[src/rtl/bm_mem_rd_seq.sv]
`default_nettype none
// ============================================================================
// Module  : bm_mem_rd_seq
// Brief   : Bitmatrix-memory read sequencer. Cyclic row addressing with
//           latency-matched row tags and a completed-pass counter.
// Revision: 1.0
// ============================================================================
module bm_mem_rd_seq #(
    parameter int M_MAX      = 128,
    parameter int M_MIN      = 2,
    parameter int RD_LAT     = 1,
    parameter int PASS_CNT_W = 16,
    parameter int MREG_W     = $clog2(M_MAX)
) (
    input  logic                  clk,
    input  logic                  rstn,
    input  logic                  eng_rstn,
    input  logic                  global_reg_wr_en,
    input  logic [MREG_W-1:0]     MReg,
    input  logic                  cntrl_bm_mem_rd_en,
    output logic                  bm_rd_en,
    output logic [MREG_W-1:0]     bm_rd_addr,
    output logic                  bm_row_vld,
    output logic [MREG_W-1:0]     bm_row_idx,
    output logic                  bm_last_row,
    output logic                  bm_pass_done,
    output logic [PASS_CNT_W-1:0] bm_pass_cnt,
    output logic                  seq_busy,
    output logic                  cfg_err
);

    typedef enum logic [1:0] {
        IDLE  = 2'd0,
        RUN   = 2'd1,
        DRAIN = 2'd2
    } state_t;

    localparam logic [MREG_W-1:0] M_MIN_V = MREG_W'(M_MIN);

    state_t              state;
    state_t              state_nxt;
    logic [MREG_W-1:0]   m_lat;
    logic [MREG_W-1:0]   addr_cnt;
    logic                addr_at_last;
    logic                eng_clr;
    logic [RD_LAT-1:0]   vld_pipe;
    logic [RD_LAT-1:0]   last_pipe;
    logic [MREG_W-1:0]   idx_pipe [RD_LAT];
    logic                pipe_busy;
    logic                pipe_busy_after_shift;

    // rstn gates the issue path so every output reads 0 while reset is held
    assign bm_rd_en     = rstn & eng_rstn & ~global_reg_wr_en & cntrl_bm_mem_rd_en;
    assign bm_rd_addr   = addr_cnt;
    assign addr_at_last = (addr_cnt == m_lat - 1'b1);
    assign eng_clr      = ~eng_rstn & ~global_reg_wr_en;

    always_ff @(posedge clk or negedge rstn) begin
        if (!rstn) begin
            m_lat    <= M_MIN_V;
            cfg_err  <= 1'b0;
            addr_cnt <= '0;
        end else if (global_reg_wr_en) begin
            m_lat    <= (MReg < M_MIN_V) ? M_MIN_V : MReg;
            cfg_err  <= (MReg < M_MIN_V);
            addr_cnt <= '0;
        end else if (!eng_rstn) begin
            addr_cnt <= '0;
        end else if (bm_rd_en) begin
            addr_cnt <= addr_at_last ? '0 : addr_cnt + 1'b1;
        end
    end

    // Tags ride alongside the memory read; idle slots carry all-zero tags
    always_ff @(posedge clk or negedge rstn) begin
        if (!rstn) begin
            vld_pipe  <= '0;
            last_pipe <= '0;
            for (int i = 0; i < RD_LAT; i++) idx_pipe[i] <= '0;
        end else if (eng_clr) begin
            vld_pipe  <= '0;
            last_pipe <= '0;
            for (int i = 0; i < RD_LAT; i++) idx_pipe[i] <= '0;
        end else begin
            vld_pipe[0]  <= bm_rd_en;
            last_pipe[0] <= bm_rd_en & addr_at_last;
            idx_pipe[0]  <= bm_rd_en ? addr_cnt : '0;
            for (int i = 1; i < RD_LAT; i++) begin
                vld_pipe[i]  <= vld_pipe[i-1];
                last_pipe[i] <= last_pipe[i-1];
                idx_pipe[i]  <= idx_pipe[i-1];
            end
        end
    end

    assign bm_row_vld   = vld_pipe[RD_LAT-1];
    assign bm_last_row  = last_pipe[RD_LAT-1];
    assign bm_row_idx   = idx_pipe[RD_LAT-1];
    assign bm_pass_done = bm_row_vld & bm_last_row;

    always_ff @(posedge clk or negedge rstn) begin
        if (!rstn) begin
            bm_pass_cnt <= '0;
        end else if (eng_clr) begin
            bm_pass_cnt <= '0;
        end else if (bm_pass_done) begin
            bm_pass_cnt <= bm_pass_cnt + 1'b1;
        end
    end

    always_comb begin
        pipe_busy             = |vld_pipe;
        pipe_busy_after_shift = bm_rd_en;
        for (int i = 0; i < RD_LAT - 1; i++) begin
            pipe_busy_after_shift = pipe_busy_after_shift | vld_pipe[i];
        end
    end

    always_ff @(posedge clk or negedge rstn) begin
        if (!rstn) state <= IDLE;
        else       state <= state_nxt;
    end

    always_comb begin
        state_nxt = state;
        if (!eng_rstn || global_reg_wr_en) begin
            state_nxt = IDLE;
        end else begin
            case (state)
                IDLE:    if (bm_rd_en) state_nxt = RUN;
                RUN:     if (!bm_rd_en) state_nxt = pipe_busy ? DRAIN : IDLE;
                DRAIN: begin
                    if (bm_rd_en)                   state_nxt = RUN;
                    else if (!pipe_busy_after_shift) state_nxt = IDLE;
                end
                default: state_nxt = IDLE;
            endcase
        end
    end

    assign seq_busy = (state != IDLE);

endmodule
`default_nettype wire

[config.mk]
export PLATFORM = asap7
export DESIGN_NAME = bm_mem_rd_seq
export DESIGN_NICKNAME = d
export VERILOG_FILES = /design/src/rtl/bm_mem_rd_seq.sv
export SDC_FILE = /design/constraint.sdc
export NUM_CORES = 1
export LEC_CHECK = 0
export CAP_MARGIN = 20
export CORE_ASPECT_RATIO = 0.8
export CORE_MARGIN = 1
export CORE_UTILIZATION = 40
export CORNER = TC
export DETAILED_ROUTE_END_ITERATION = 10
export DONT_BUFFER_PORTS = 1
export PLACE_DENSITY = 0.68
export SYNTH_ARGS = -nofsm -noshare
export SYNTH_HDL_FRONTEND = slang
export SYNTH_SLANG_ARGS = --single-unit
[constraint.sdc]
# times in ps, capacitances in fF
create_clock -name clk -period 685 [get_ports clk]
set_clock_uncertainty 20 [all_clocks]
set_input_delay 0 -clock clk [delete_from_list [all_inputs] [get_ports clk]]
set_output_delay 0 -clock clk [all_outputs]
set_load 2 [all_outputs]
======== After elaboration in Yosys (flattened, before gate mapping) ========
Index checks and enable logic that the tools add are counted.
cells by class
  eq/ne operators ......................... 6
  order comparisons ....................... 1
  reductions and logical operators ........ 6
  add/sub/neg operators ................... 3
  bitwise gates (word level) .............. 8
  mux-type cells .......................... 17
operator list
  cell                     number
  $mux W7                  7
  $mux W16                 2
  $add A16 B1 Y16 const B  1
  $mux W2                  4
  $add A7 B1 Y7 const B    1
  $eq A7 B7 Y1             1
  $lt A7 B2 Y1 const B     1
  $sub A7 B1 Y7 const B    1
  $and A1 B1 Y1            6
  $ne A3 B3 Y1 const B     2
  $pmux W2 S3              1
  $reduce_bool A2 Y1       2
  $mux W1                  3
  $ne A3 B1 Y1 const B     1
  $eq A2 B1 Y1 const B     1
  $eq A2 B2 Y1 const B     1
  $logic_not A2 Y1         1
  $not A1 Y1               2
  $reduce_and A2 Y1        1
  $logic_not A1 Y1         1
  $logic_or A1 B1 Y1       1
word-level totals
  register bits ........................... 42
  output and inout bits ................... 36
  input port bits ......................... 12
  logic and storage cells ................. 49

======== Depth between registers and ports, before layout ========
Gate-level depths: netlist of the first run.
  depth in word-level cells ............... 6
  gate-level depth with buffers ........... 8
  gate-level depth less buffers ........... 7

======== Worst setup path after synthesis of the first run ========
Ideal clock, no wire load.
  path type ............................... flip-flop to flip-flop
  start ................................... reg bm_pass_cnt[3]
  end ..................................... reg bm_pass_cnt[13]
  period minus slack after synthesis ...... 357.4 ps
  stages on the path, launching flop included .. 8
  arrival ................................. 317.8 ps
  library setup time ...................... 19.6 ps
  data required time ...................... 645.4 ps
  setup slack ............................. 327.6 ps
  buffers on the path ..................... 0
  cells stage by stage .................... DFFASRHQNx1 > OR5x1 > OR5x1 > OR3x1 > OR2x2 > OR3x1 > NAND2x1 > OA211x2
on the way
  longest elaborated chain between the ends .. 3
ends and longest elaborated chain
  element                   RTL line  source
  start: declaration        27        output logic [PASS_CNT_W-1:0] bm_pass_cnt,
  start signal: assignment  107       bm_pass_cnt <= bm_pass_cnt + 1'b1;
  $add A16 B1 Y16           107
  $mux W16                  106       end else if (bm_pass_done) begin
  $mux W16                  104       end else if (eng_clr) begin
No other way between the ends. The select of a mux whose other input is x is not followed.
A chain may end at the register's enable or synchronous reset.

======== Final worst setup path of the first run ========
Ends and elaborated chain as after synthesis.

==> summary.md, run 1 <==
| Metric | Value |
|---|---|
| Outcome | `completed` |
| Reg2Reg Capture Point | `bm_pass_cnt[13]` |
| Setup tns final | `0 ps` |
| Clock Root Buffer | `BUFx2` |
| FILL cells | `413` |
| Post-synth top area cell | `DFFASRHQNx1` |
| Final setup viols | `0` |
| CTS tree | `built` |
| Routed Wire Length | `618 um` |
| Slew @ Worst Pin | `175.1 ps` |
| # Post-CTS Setup Buffers | `0` |
| Antenna Nets Post-Route | `0` |
| ANT cells | `0` |
| Largest net degree at the start of global routing | `42` |
| Synthesized area per cell | `0.1416 um2` |
| Period utilisation layout | `55.20%` |
| Crit path max fanout | `4` |
| CTS Buf Count | `5` |
| Max VDD drop | `1.006 mV` |
| Relative slew slack | `45.27%` |
| Port Buffer Count | `0` |
| Total congestion overflow | `0` |
| #FFs+latches synth | `42` |
| MaxCap Viol Count | `0` |
| Top Layer Used | `M5` |
| FF-to-FF Start | `bm_pass_cnt[3]` |
| Clock Sinks | `42` |
| Clk buf depth | `2` |
| Design area | `40.39 um2` |
| H-Tree Depth | `2` |
| Final #Nets | `342` |
| Clock latency on the worst-skew pair | `56 ps` |
| DRC Markers | `0` |
| M4 wire len | `50 um` |
| DP Area | `35.18 um2` |
| Crit Path Category | `flop to flop` |
| Routed len/inst | `1.589 um` |
| Die H | `10.02 um` |
| Via count of the first global-routing pass | `2,086` |
| Post-layout min period | `378.1 ps` |
| RSZ-0062 raised after global routing | `false` |
| DR iter-0 viols | `88` |
| Via/cell ratio | `5.923` |
| YS warnings | `1` |
| Layout cell share with drive strength beyond 1 | `33.84%` |
| Leakage power | `0.02691 uW` |
| # IOs | `48` |
| M2 WL | `252 um` |
| Worst EP required | `704 ps` |
| Syn-to-layout area delta | `25.68%` |
| Hold_buf cts | `61` |
| Die Width | `12.02 um` |
| Hold Vio Cnt, Final | `0` |
| Register area share after synthesis | `49.55%` |
| Power per cell area | `2633 nW/um2` |
| Hold_sp | `MReg[5]` |
| Post-Synthesis Cells | `227` |
| Std-Cell Rows | `29` |
| Hold Crit Endpoint | `m_lat[5]` |
| HPWL Detailed | `429.5 um` |
| Area contributors post-synth | `DFFASRHQNx1 50%, INVx1 5.7%, XNOR2x2 5.5%` |
| Core area | `78.22 um2` |
| Fmax | `2.645 GHz` |
| Worst Reg-to-Reg Cells | `7` |
| Clock slew at reported path FFs | `42 ps` |
| Cts repair resizes | `0` |
| Synth Cell Area | `32.13 um2` |
| Synth top area share | `49.55%` |
| CP arrival | `397 ps` |
| First-pass GRT wire length | `992 um` |
| Placer Congestion | `0.5351` |
| Reg2reg setup slack | `307 ps` |
| Hold Crit Depth | `6` |
| Hold WC Path Type | `input pin to flop` |
| Fin. max-slew vios | `0` |
| Via count | `2,304` |
| Crit. End Element | `flop` |
| Type of origin of the critical path | `flop` |
| Unique cell type count in the Yosys netlist | `26` |
| Die area | `120.4 um2` |
| M3 Wirelength | `290 um` |
| GRT Util Overall | `6.428%` |
| DR pass1 iterations | `4` |
| Initial core utilization | `41.08%` |
## metal layers
| metal | vias to the layer above | global-route usage, % |
|---|---|---|
| M1 | 892 | - |
| M2 | 1274 | 14.77 |
| M3 | 110 | 12.30 |
| M4 | 28 | 2.537 |
| M5 | 0 | 1.897 |
| M6 | 0 | 0 |
| M7 | - | 0 |
## worst max path at each step
stage                       to  cells past startpoint  slack [ps]           start
2_1_floorplan  bm_pass_cnt[13]                      7         328  bm_pass_cnt[3]
3_3_place_gp   bm_pass_cnt[13]                      7         317  bm_pass_cnt[3]
3_5_place_dp   bm_pass_cnt[13]                      7         315  bm_pass_cnt[3]
4_1_cts        bm_pass_cnt[13]                      7         307  bm_pass_cnt[3]
5_1_grt        bm_pass_cnt[13]                      7         298  bm_pass_cnt[3]
6_report       bm_pass_cnt[13]                      7         307  bm_pass_cnt[3]
## worst max-delay path, stage by stage (launching register included)
cell and delay [ps]:
DFFASRHQNx1 79, OR5x1 57, OR5x1 58, OR3x1 42, OR2x2 32, OR3x1 35
NAND2x1 12, OA211x2 28
## per-stage QoR
stage / power [uW] / util, % / hold WS (ps) / setup WS [ps] / cells
2_1_floorplan: 58.20 / - / -46.67 / 327.6 / 268
6_report: 106.3 / 51.63 / 3.433 / 306.9 / 389
5_1_grt: 110.1 / 51.63 / 3.194 / 298.1 / 389
3_3_place_gp: 58.52 / 44.98 / -40.44 / 316.9 / 320
3_5_place_dp: 58.69 / 44.98 / -40.20 / 315.2 / 320
4_1_cts: 106.7 / 51.63 / 1.186 / 307.4 / 389
## cell usage after synthesis (all sizes together)
cell type and n:
AND2 11, AND3 16, AND4 2, AND5 1, AO21 10, AO31 1
AO32 3, AOI21 1, AOI211 1, BUF 6, DFFASRHQN 42, INV 42
NAND2 17, NAND3 1, NOR2 16, OA21 4, OA211 4, OA22 1
OAI21 4, OR2 8, OR3 14, OR4 4, OR5 3, TIEHI 1
XNOR2 11, XOR2 3
## registers in the layout, summed over array words and instances (netlist names)
register	cells
bm_last_row	1
bm_pass_cnt	16
bm_rd_addr	7
bm_row_idx	7
bm_row_vld	1
cfg_err	1
m_lat	7
state	2
## where the power goes
part / total (uW) / switching, uW / internal, uW
combinational: 20.6 / 10.2 / 10.4
clock: 40.6 / 25.3 / 15.3
sequential: 45.1 / 1.88 / 43.3
total: 106 / 37.4 / 68.9
## cell usage in the layout (no fill, tap or decap), drive strengths merged
cell type,count
AO32,3
AOI211,1
OAI21,4
NOR2,16
AOI21,1
OR2,8
XNOR2,11
OA21,4
OR3,14
DFFASRHQN,42
NAND2,17
AND3,16
TIEHI,42
XOR2,3
NAND3,1
INV,44
OR5,3
OA22,1
AND2,11
AO31,1
AND5,1
AND4,2
AO21,10
OR4,4
OA211,4
BUF,67
## final cells by class
type	instances	area [um2]	share of cell area [%]
tie	42	1.837	4.549
inverter	42	1.837	4.549
sequential	42	15.92	39.42
tap	58	1.691	4.188
clock buffer	6	0.5686	1.408
multi-input combinational	136	13.89	34.40
clock inverter	2	0.1895	0.4693
timing repair buffer	61	4.447	11.01
## cell families (layout without fill, tap and decap cells)
kind of cell	after synthesis	in the layout	synth area share, %
compound gates	29	29	10.07
xor+xnor	14	14	6.987
buf+inv	48	111	7.078
flops	42	42	49.55
other cells	1	42	0.1361
simple gates	93	93	26.18
Power figures use the tool's default switching activity.
==> run 2: changes to the inputs <==
- PLACE_DENSITY: 0.68 -> 0.7
- clock period: 685 -> 330 ps (I/O delays scaled with it)
==> summary.md, run 2 (synthesis gave the netlist of run 1 again) <==
| Metric | Value |
|---|---|
| Die H | `10.02 um (unchanged)` |
| Leakage power | `0.03247 uW (+21%)` |
| Hold Crit Endpoint | `bm_rd_addr[1]` |
| Failing checks | `setup timing` |
| Type of origin of the critical path | `flop` |
| Initial core utilization | `41.08% (unchanged)` |
| CTS Buf Count | `5 (unchanged)` |
| M2 WL | `256 um (+1.6%)` |
| Syn-to-layout area delta | `34.35%` |
| Max reg flops | `16 (unchanged)` |
| Routed len/inst | `1.663 um (+4.7%)` |
| RSZ-0062 raised after global routing | `true` |
| Commonest non-fill, non-tap cell in the layout | `BUFx2` |
| Die area | `120.4 um2 (unchanged)` |
| Crit path cell chain | `OR5x1, OR5x1, OR3x1, OR2x2, OR3x1, NAND2x1, OA211x2` |
| DR pass1 iterations | `4 (unchanged)` |
| Std-Cell Rows | `29 (unchanged)` |
| Cts repair resizes | `0 (unchanged)` |
| Worst slack, placed | `-21.30 ps (-336.5 ps)` |
| M3 Wirelength | `347 um (+20%)` |
| Clock Root Buffer | `BUFx2` |
| Fmax | `2.865 GHz (+8.3%)` |
| Clk buf depth | `2 (unchanged)` |
| Clock slew at reported path FFs | `42 ps (about the same)` |
| M4 wire len | `65 um (+30%)` |
| Fin. max-slew vios | `0 (unchanged)` |
| Antenna Nets Post-Route | `0 (unchanged)` |
| Largest stage delay, worst path | `68 ps (-11 ps)` |
| Period utilisation layout | `105.8% (+51 points)` |
| Hold Crit Depth | `6 (unchanged)` |
| M3 GRT Util | `14.67% (+2.4 points)` |
| CTS tree | `built` |
| CP arrival | `368 ps (-29 ps)` |
| Routing usage on M2 | `15.86% (+1.1 points)` |
| DR iter-0 viols | `60 (-32%)` |
| Post-layout min period | `349.0 ps (-29.10 ps)` |
| Final #Nets | `377 (+10%)` |
| Most frequent cells in the layout | `75 x BUFx2, 42 x INVx1, 42 x DFFASRHQNx1, 42 x TIEHIx1, 27 x BUFx3` |
| Slowest library cell on the worst path | `DFFASRHQNx1` |
| Layout cell share with drive strength beyond 1 | `40.16% (+6.3 points)` |
| GRT Util Overall | `7.231% (+0.80 points)` |
| MaxCap Viol Count | `0 (unchanged)` |
| Crit. End Element | `flop` |
| Slew @ Worst Pin | `179.3 ps (+4.179 ps)` |
| Setup tns final | `-43.92 ps (-43.92 ps)` |
| Via count | `2,474 (+7.4%)` |
| DRC Markers | `0 (unchanged)` |
| Placer Congestion | `0.5607 (+4.8%)` |
| Reg2reg setup slack | `-19 ps (-326 ps)` |
| Global-route M4 utilization | `2.375% (-0.16 points)` |
| Port Buffer Count | `0 (unchanged)` |
| Max VDD drop | `1.792 mV (+78%)` |
| ANT cells | `0 (unchanged)` |
| Reg2Reg Capture Point | `bm_pass_cnt[13]` |
| Power per cell area | `4969 nW/um2 (+89%)` |
| Hold WC Path Type | `input pin to flop` |
| Crit Path Category | `flop to flop` |
| Outcome | `finished with violations` |
| Via count of the first global-routing pass | `2,332 (+12%)` |
| Hold Vio Cnt, Final | `0 (unchanged)` |
| Clock latency on the worst-skew pair | `55 ps (about the same)` |
| Hold_sp | `cntrl_bm_mem_rd_en` |
| Register with the most flip-flops | `bm_pass_cnt` |
| First-pass GRT wire length | `1110 um (+12%)` |
| Die Width | `12.02 um (unchanged)` |
| Core area | `78.22 um2 (unchanged)` |
| Hold Slack | `3.358 ps (-0.07502 ps)` |
| Final setup viols | `4 (+4)` |
| Total congestion overflow | `0 (unchanged)` |
| Routed Wire Length | `705 um (+14%)` |
| Crit path max fanout | `2 (-2)` |
| Worst Reg-to-Reg Cells | `7 (unchanged)` |
| FF-to-FF Start | `bm_pass_cnt[3]` |
| H-Tree Depth | `2 (unchanged)` |
| Largest net degree at the start of global routing | `42 (unchanged)` |
| Setup WS post-layout | `-19.01 ps (-325.9 ps)` |
| Worst EP required | `349 ps (-355 ps)` |
| # IOs | `48 (unchanged)` |
| HPWL Detailed | `465 um (+8.3%)` |
| Gr busiest metal | `M2` |
| Via/cell ratio | `5.835 (-1.5%)` |
| Clock Sinks | `42 (unchanged)` |
| Relative slew slack | `43.96% (-1.3 points)` |
==> run 2: routing by layer <==
metal	part of all wire (%)	up-vias
M4	9.2	35
M2	36	1330
M1	-	962
M7	0	-
M6	0	0
M3	49	147
M5	5.0	0
==> run 2: cell type report <==
class | instances | area [um2]
clock buffer | 6 | 0.4374
clock inverter | 2 | 0.1604
fill | 411 | 35.05
inverter | 42 | 1.837
multi-input combinational | 136 | 13.89
sequential | 42 | 15.92
tap | 58 | 1.691
tie | 42 | 1.837
timing repair buffer | 96 | 7.392
==> run 2: power breakdown <==
group / internal (uW) / switching (uW)
logic: 25.1 / 24.3
registers: 89.8 / 2.27
clock network: 21.2 / 51.8
==> run 2: worst max-delay path by stage <==
stage,start,to,slack [ps],cells past startpoint
global route,bm_pass_cnt[3],bm_pass_cnt[13],-26,7
detailed placement,bm_pass_cnt[2],bm_pass_cnt[13],-21,7
floorplan,bm_pass_cnt[2],bm_pass_cnt[13],-22,7
CTS,bm_pass_cnt[4],bm_pass_cnt[13],-15,7
global placement,bm_pass_cnt[4],bm_pass_cnt[13],-20,7
finish,bm_pass_cnt[3],bm_pass_cnt[13],-19,7
==> run 2: through the flow <==
step | utilization (%) | power, uW | instance area, um2 | instances
detailed placement | 47.33 | 124.8 | 37.02 | 341
global route | 55.19 | 220.2 | 43.17 | 424
finish | 55.19 | 214.5 | 43.17 | 424
floorplan | - | 120.8 | 33.93 | 268
global placement | 47.33 | 124.3 | 37.02 | 341
CTS | 54.86 | 212.3 | 42.91 | 421
==> run 2: what timing repair did <==
action,in CTS,in global routing
setup buffers,3,3
hold buffers,69,0
setup endpoints to repair,3,6
pin swaps,4,3
endpoints found under the hold margin,83,0
==> run 2: critical path: cells and delay by family, from the launching register on <==
family	cells	cell delay [ps]
compound gates	1	28
flops	1	68
simple gates	6	216
==> run 3: changes to the inputs <==
- CELL_PAD_IN_SITES_DETAIL_PLACEMENT: unset -> 1
- CELL_PAD_IN_SITES_GLOBAL_PLACEMENT: unset -> 1
- PLACE_DENSITY: 0.7 -> 0.81
==> summary.md, run 3 (synthesis gave the netlist of run 1 again) <==
| Metric | Value |
|---|---|
| Slowest library cell on the worst path | `DFFASRHQNx1` |
| Largest stage delay, worst path | `68 ps (about the same)` |
| H-Tree Depth | `2 (unchanged)` |
| RSZ-0062 raised after global routing | `true` |
| Via/cell ratio | `5.935 (+1.7%)` |
| Via count | `2,558 (+3.4%)` |
| Crit. End Element | `flop` |
| Die H | `10.02 um (unchanged)` |
| Max reg flops | `16 (unchanged)` |
| DR iter-0 viols | `41 (-32%)` |
| Total congestion overflow | `0 (unchanged)` |
| CTS Buf Count | `5 (unchanged)` |
| Register with the most flip-flops | `bm_pass_cnt` |
| DR pass1 iterations | `4 (unchanged)` |
| Power per cell area | `5430 nW/um2 (+9.3%)` |
| Setup crit start | `bm_pass_cnt[1]` |
| Crit path max fanout | `2 (unchanged)` |
| Final setup viols | `4 (unchanged)` |
| Comb pwr share | `21.9% (-1.1 points)` |
| Syn-to-layout area delta | `38.61%` |
| FILL cells | `574 (+40%)` |
| Fin. max-slew vios | `0 (unchanged)` |
| Clock slew at reported path FFs | `46 ps (+4 ps)` |
| CP arrival | `362 ps (-7 ps)` |
| Hold Vio Cnt, Final | `2 (+2)` |
| Post-layout min period | `342.3 ps (-6.723 ps)` |
| Core area | `78.22 um2 (unchanged)` |
| Largest net degree at the start of global routing | `42 (unchanged)` |
| Hold Slack | `-2.310 ps (-5.668 ps)` |
| Clock Root Buffer | `BUFx2` |
| Setup WS post-layout | `-12.28 ps (+6.723 ps)` |
| Routed Wire Length | `793 um (+12%)` |
| Setup tns final | `-35.72 ps (+8.193 ps)` |
| Period utilisation layout | `103.7% (-2.0 points)` |
| Max VDD drop | `2.329 mV (+30%)` |
| Fin cells | `431 (+1.7%)` |
| Crit path cell chain | `OR5x1, OR5x1, OR3x1, OR2x2, OR3x1, NAND2x1, OA211x2` |
| Die area | `120.4 um2 (unchanged)` |
| Tot Pwr | `241.9 uW (+13%)` |
| Failing checks | `hold timing, setup timing` |
| Hold WC Path Type | `input pin to flop` |
| Outcome | `finished with violations` |
| DRC Markers | `0 (unchanged)` |
| Die Width | `12.02 um (unchanged)` |
| Final #Nets | `384 (+1.9%)` |
| Commonest non-fill, non-tap cell in the layout | `BUFx2` |
| Std-Cell Rows | `29 (unchanged)` |
| Routed len/inst | `1.840 um (+11%)` |
| Type of origin of the critical path | `flop` |
| Clk buf depth | `2 (unchanged)` |
| Sw Share | `33.68% (-2.9 points)` |
| Most frequent cells in the layout | `77 x BUFx2, 42 x DFFASRHQNx1, 42 x TIEHIx1` |
| Slew @ Worst Pin | `183.7 ps (+4.378 ps)` |
| Via count of the first global-routing pass | `2,513 (+7.8%)` |
| Clock latency on the worst-skew pair | `57 ps (+2 ps)` |
| CTS tree | `built` |
| Layout cell share with drive strength beyond 1 | `42.09% (+1.9 points)` |
| # IOs | `48 (unchanged)` |
| Clock network power share | `39.9% (+5.9 points)` |
| Antenna Nets Post-Route | `0 (unchanged)` |
| Hold_sp | `global_reg_wr_en` |
| ANT cells | `0 (unchanged)` |
| Power share of the sequential group | `38.2% (-4.7 points)` |
| Initial core utilization | `41.08% (unchanged)` |
| MaxCap Viol Count | `0 (unchanged)` |
| P_int | `160.4 uW (+18%)` |
| Placed insts | `339 (-0.59%)` |
| Fmax | `2.922 GHz (+2.0%)` |
| First-pass GRT wire length | `1246 um (+12%)` |
| Clock Sinks | `42 (unchanged)` |
| Relative slew slack | `42.59% (-1.4 points)` |
| Switching pwr | `81.45 uW (+3.9%)` |
| HPWL Detailed | `488.3 um (+5.0%)` |
| Worst EP required | `349 ps (about the same)` |
| FF-to-FF Start | `bm_pass_cnt[1]` |
| Crit Path Category | `flop to flop` |
| Placer Congestion | `0.5650 (+0.77%)` |
| Port Buffer Count | `0 (unchanged)` |
| Leakage power | `0.03388 uW (+4.4%)` |
| GRT Util Overall | `8.146% (+0.92 points)` |
run 3: changes by cell type in the layout (fill, tap and decap cells not counted), sizes merged:
cell and delta:
BUF +8, CKINVDC +1, INV -2
run 3: final cells by class:
type,count,area [um2],share of cell area [%]
Timing Repair Buffer,103,7.961,17.87
Multi-Input combinational cell,136,14.19,31.85
Clock inverter,1,0.3208,0.7201
Clock buffer,7,0.7727,1.735
Tie cell,42,1.837,4.124
Tap cell,58,1.691,3.797
Sequential cell,42,15.92,35.74
Inverter,42,1.852,4.157
run 3: path summary, 6_finish.rpt:
path	end	depth (start not counted)	slack, ps
setup / recovery	bm_pass_cnt[13]	7	-12
min in group asynchronous	m_lat[1]	7	10
max in group asynchronous	bm_pass_cnt[9]	7	189
setup reg to reg	bm_pass_cnt[13]	7	-12
hold / removal	bm_rd_addr[4]	6	-2
hold reg to reg	bm_row_idx[6]	1	51
run 3: timing repair:
action / CTS / global route
pin swaps: 7 / 9
setup buffers: 4 / 8
resized for setup: 0 / 3
endpoints found under the hold margin: 83 / 0
hold buffers: 73 / 0
setup endpoints to repair: 2 / 8
run 3: power by group through the flow:
| stage | Sequential (uW) | Combinational (uW) | Clock, uW |
|---|---|---|---|
| after CTS | 92.1 | 48.7 | 97.6 |
| after floorplan | 96.3 | 24.5 | 0 |
| after global routing | 92.6 | 55.7 | 101 |
| after global placement | 95.5 | 28.9 | 0 |
| final | 92.4 | 52.9 | 96.5 |
| after detailed placement | 95.6 | 29.3 | 0 |
run 3: layer usage:
layer  wire (um)  track usage, %  up-vias
M5            27           1.862        0
M4            76           3.123       31
M1             -               -      976
M6             0               0        0
M2           300           17.80     1417
M7             0               0        -
M3           388           16.83      134
run 3: critical path: cells and delay by family, from the launching register on:
family | cells | cell delay, ps
DFF | 1 | 68
AOI/OAI and AO/OA | 1 | 28
and+or+nand+nor | 6 | 209
run 3: through the flow:
| step | hold slack [ps] | setup slack [ps] | area [um2] | utilization [%] |
|---|---|---|---|---|
| 2_1_floorplan | -46.67 | -21.59 | 33.93 | - |
| 3_3_place_gp | -41.10 | -19.53 | 36.84 | 47.10 |
| 3_5_place_dp | -40.49 | -25.03 | 36.84 | 47.10 |
| 4_1_cts | 3.627 | -9.923 | 43.61 | 55.75 |
| 5_1_grt | 0.6698 | -17.08 | 44.54 | 56.94 |
| 6_report | -2.310 | -12.28 | 44.54 | 56.94 |
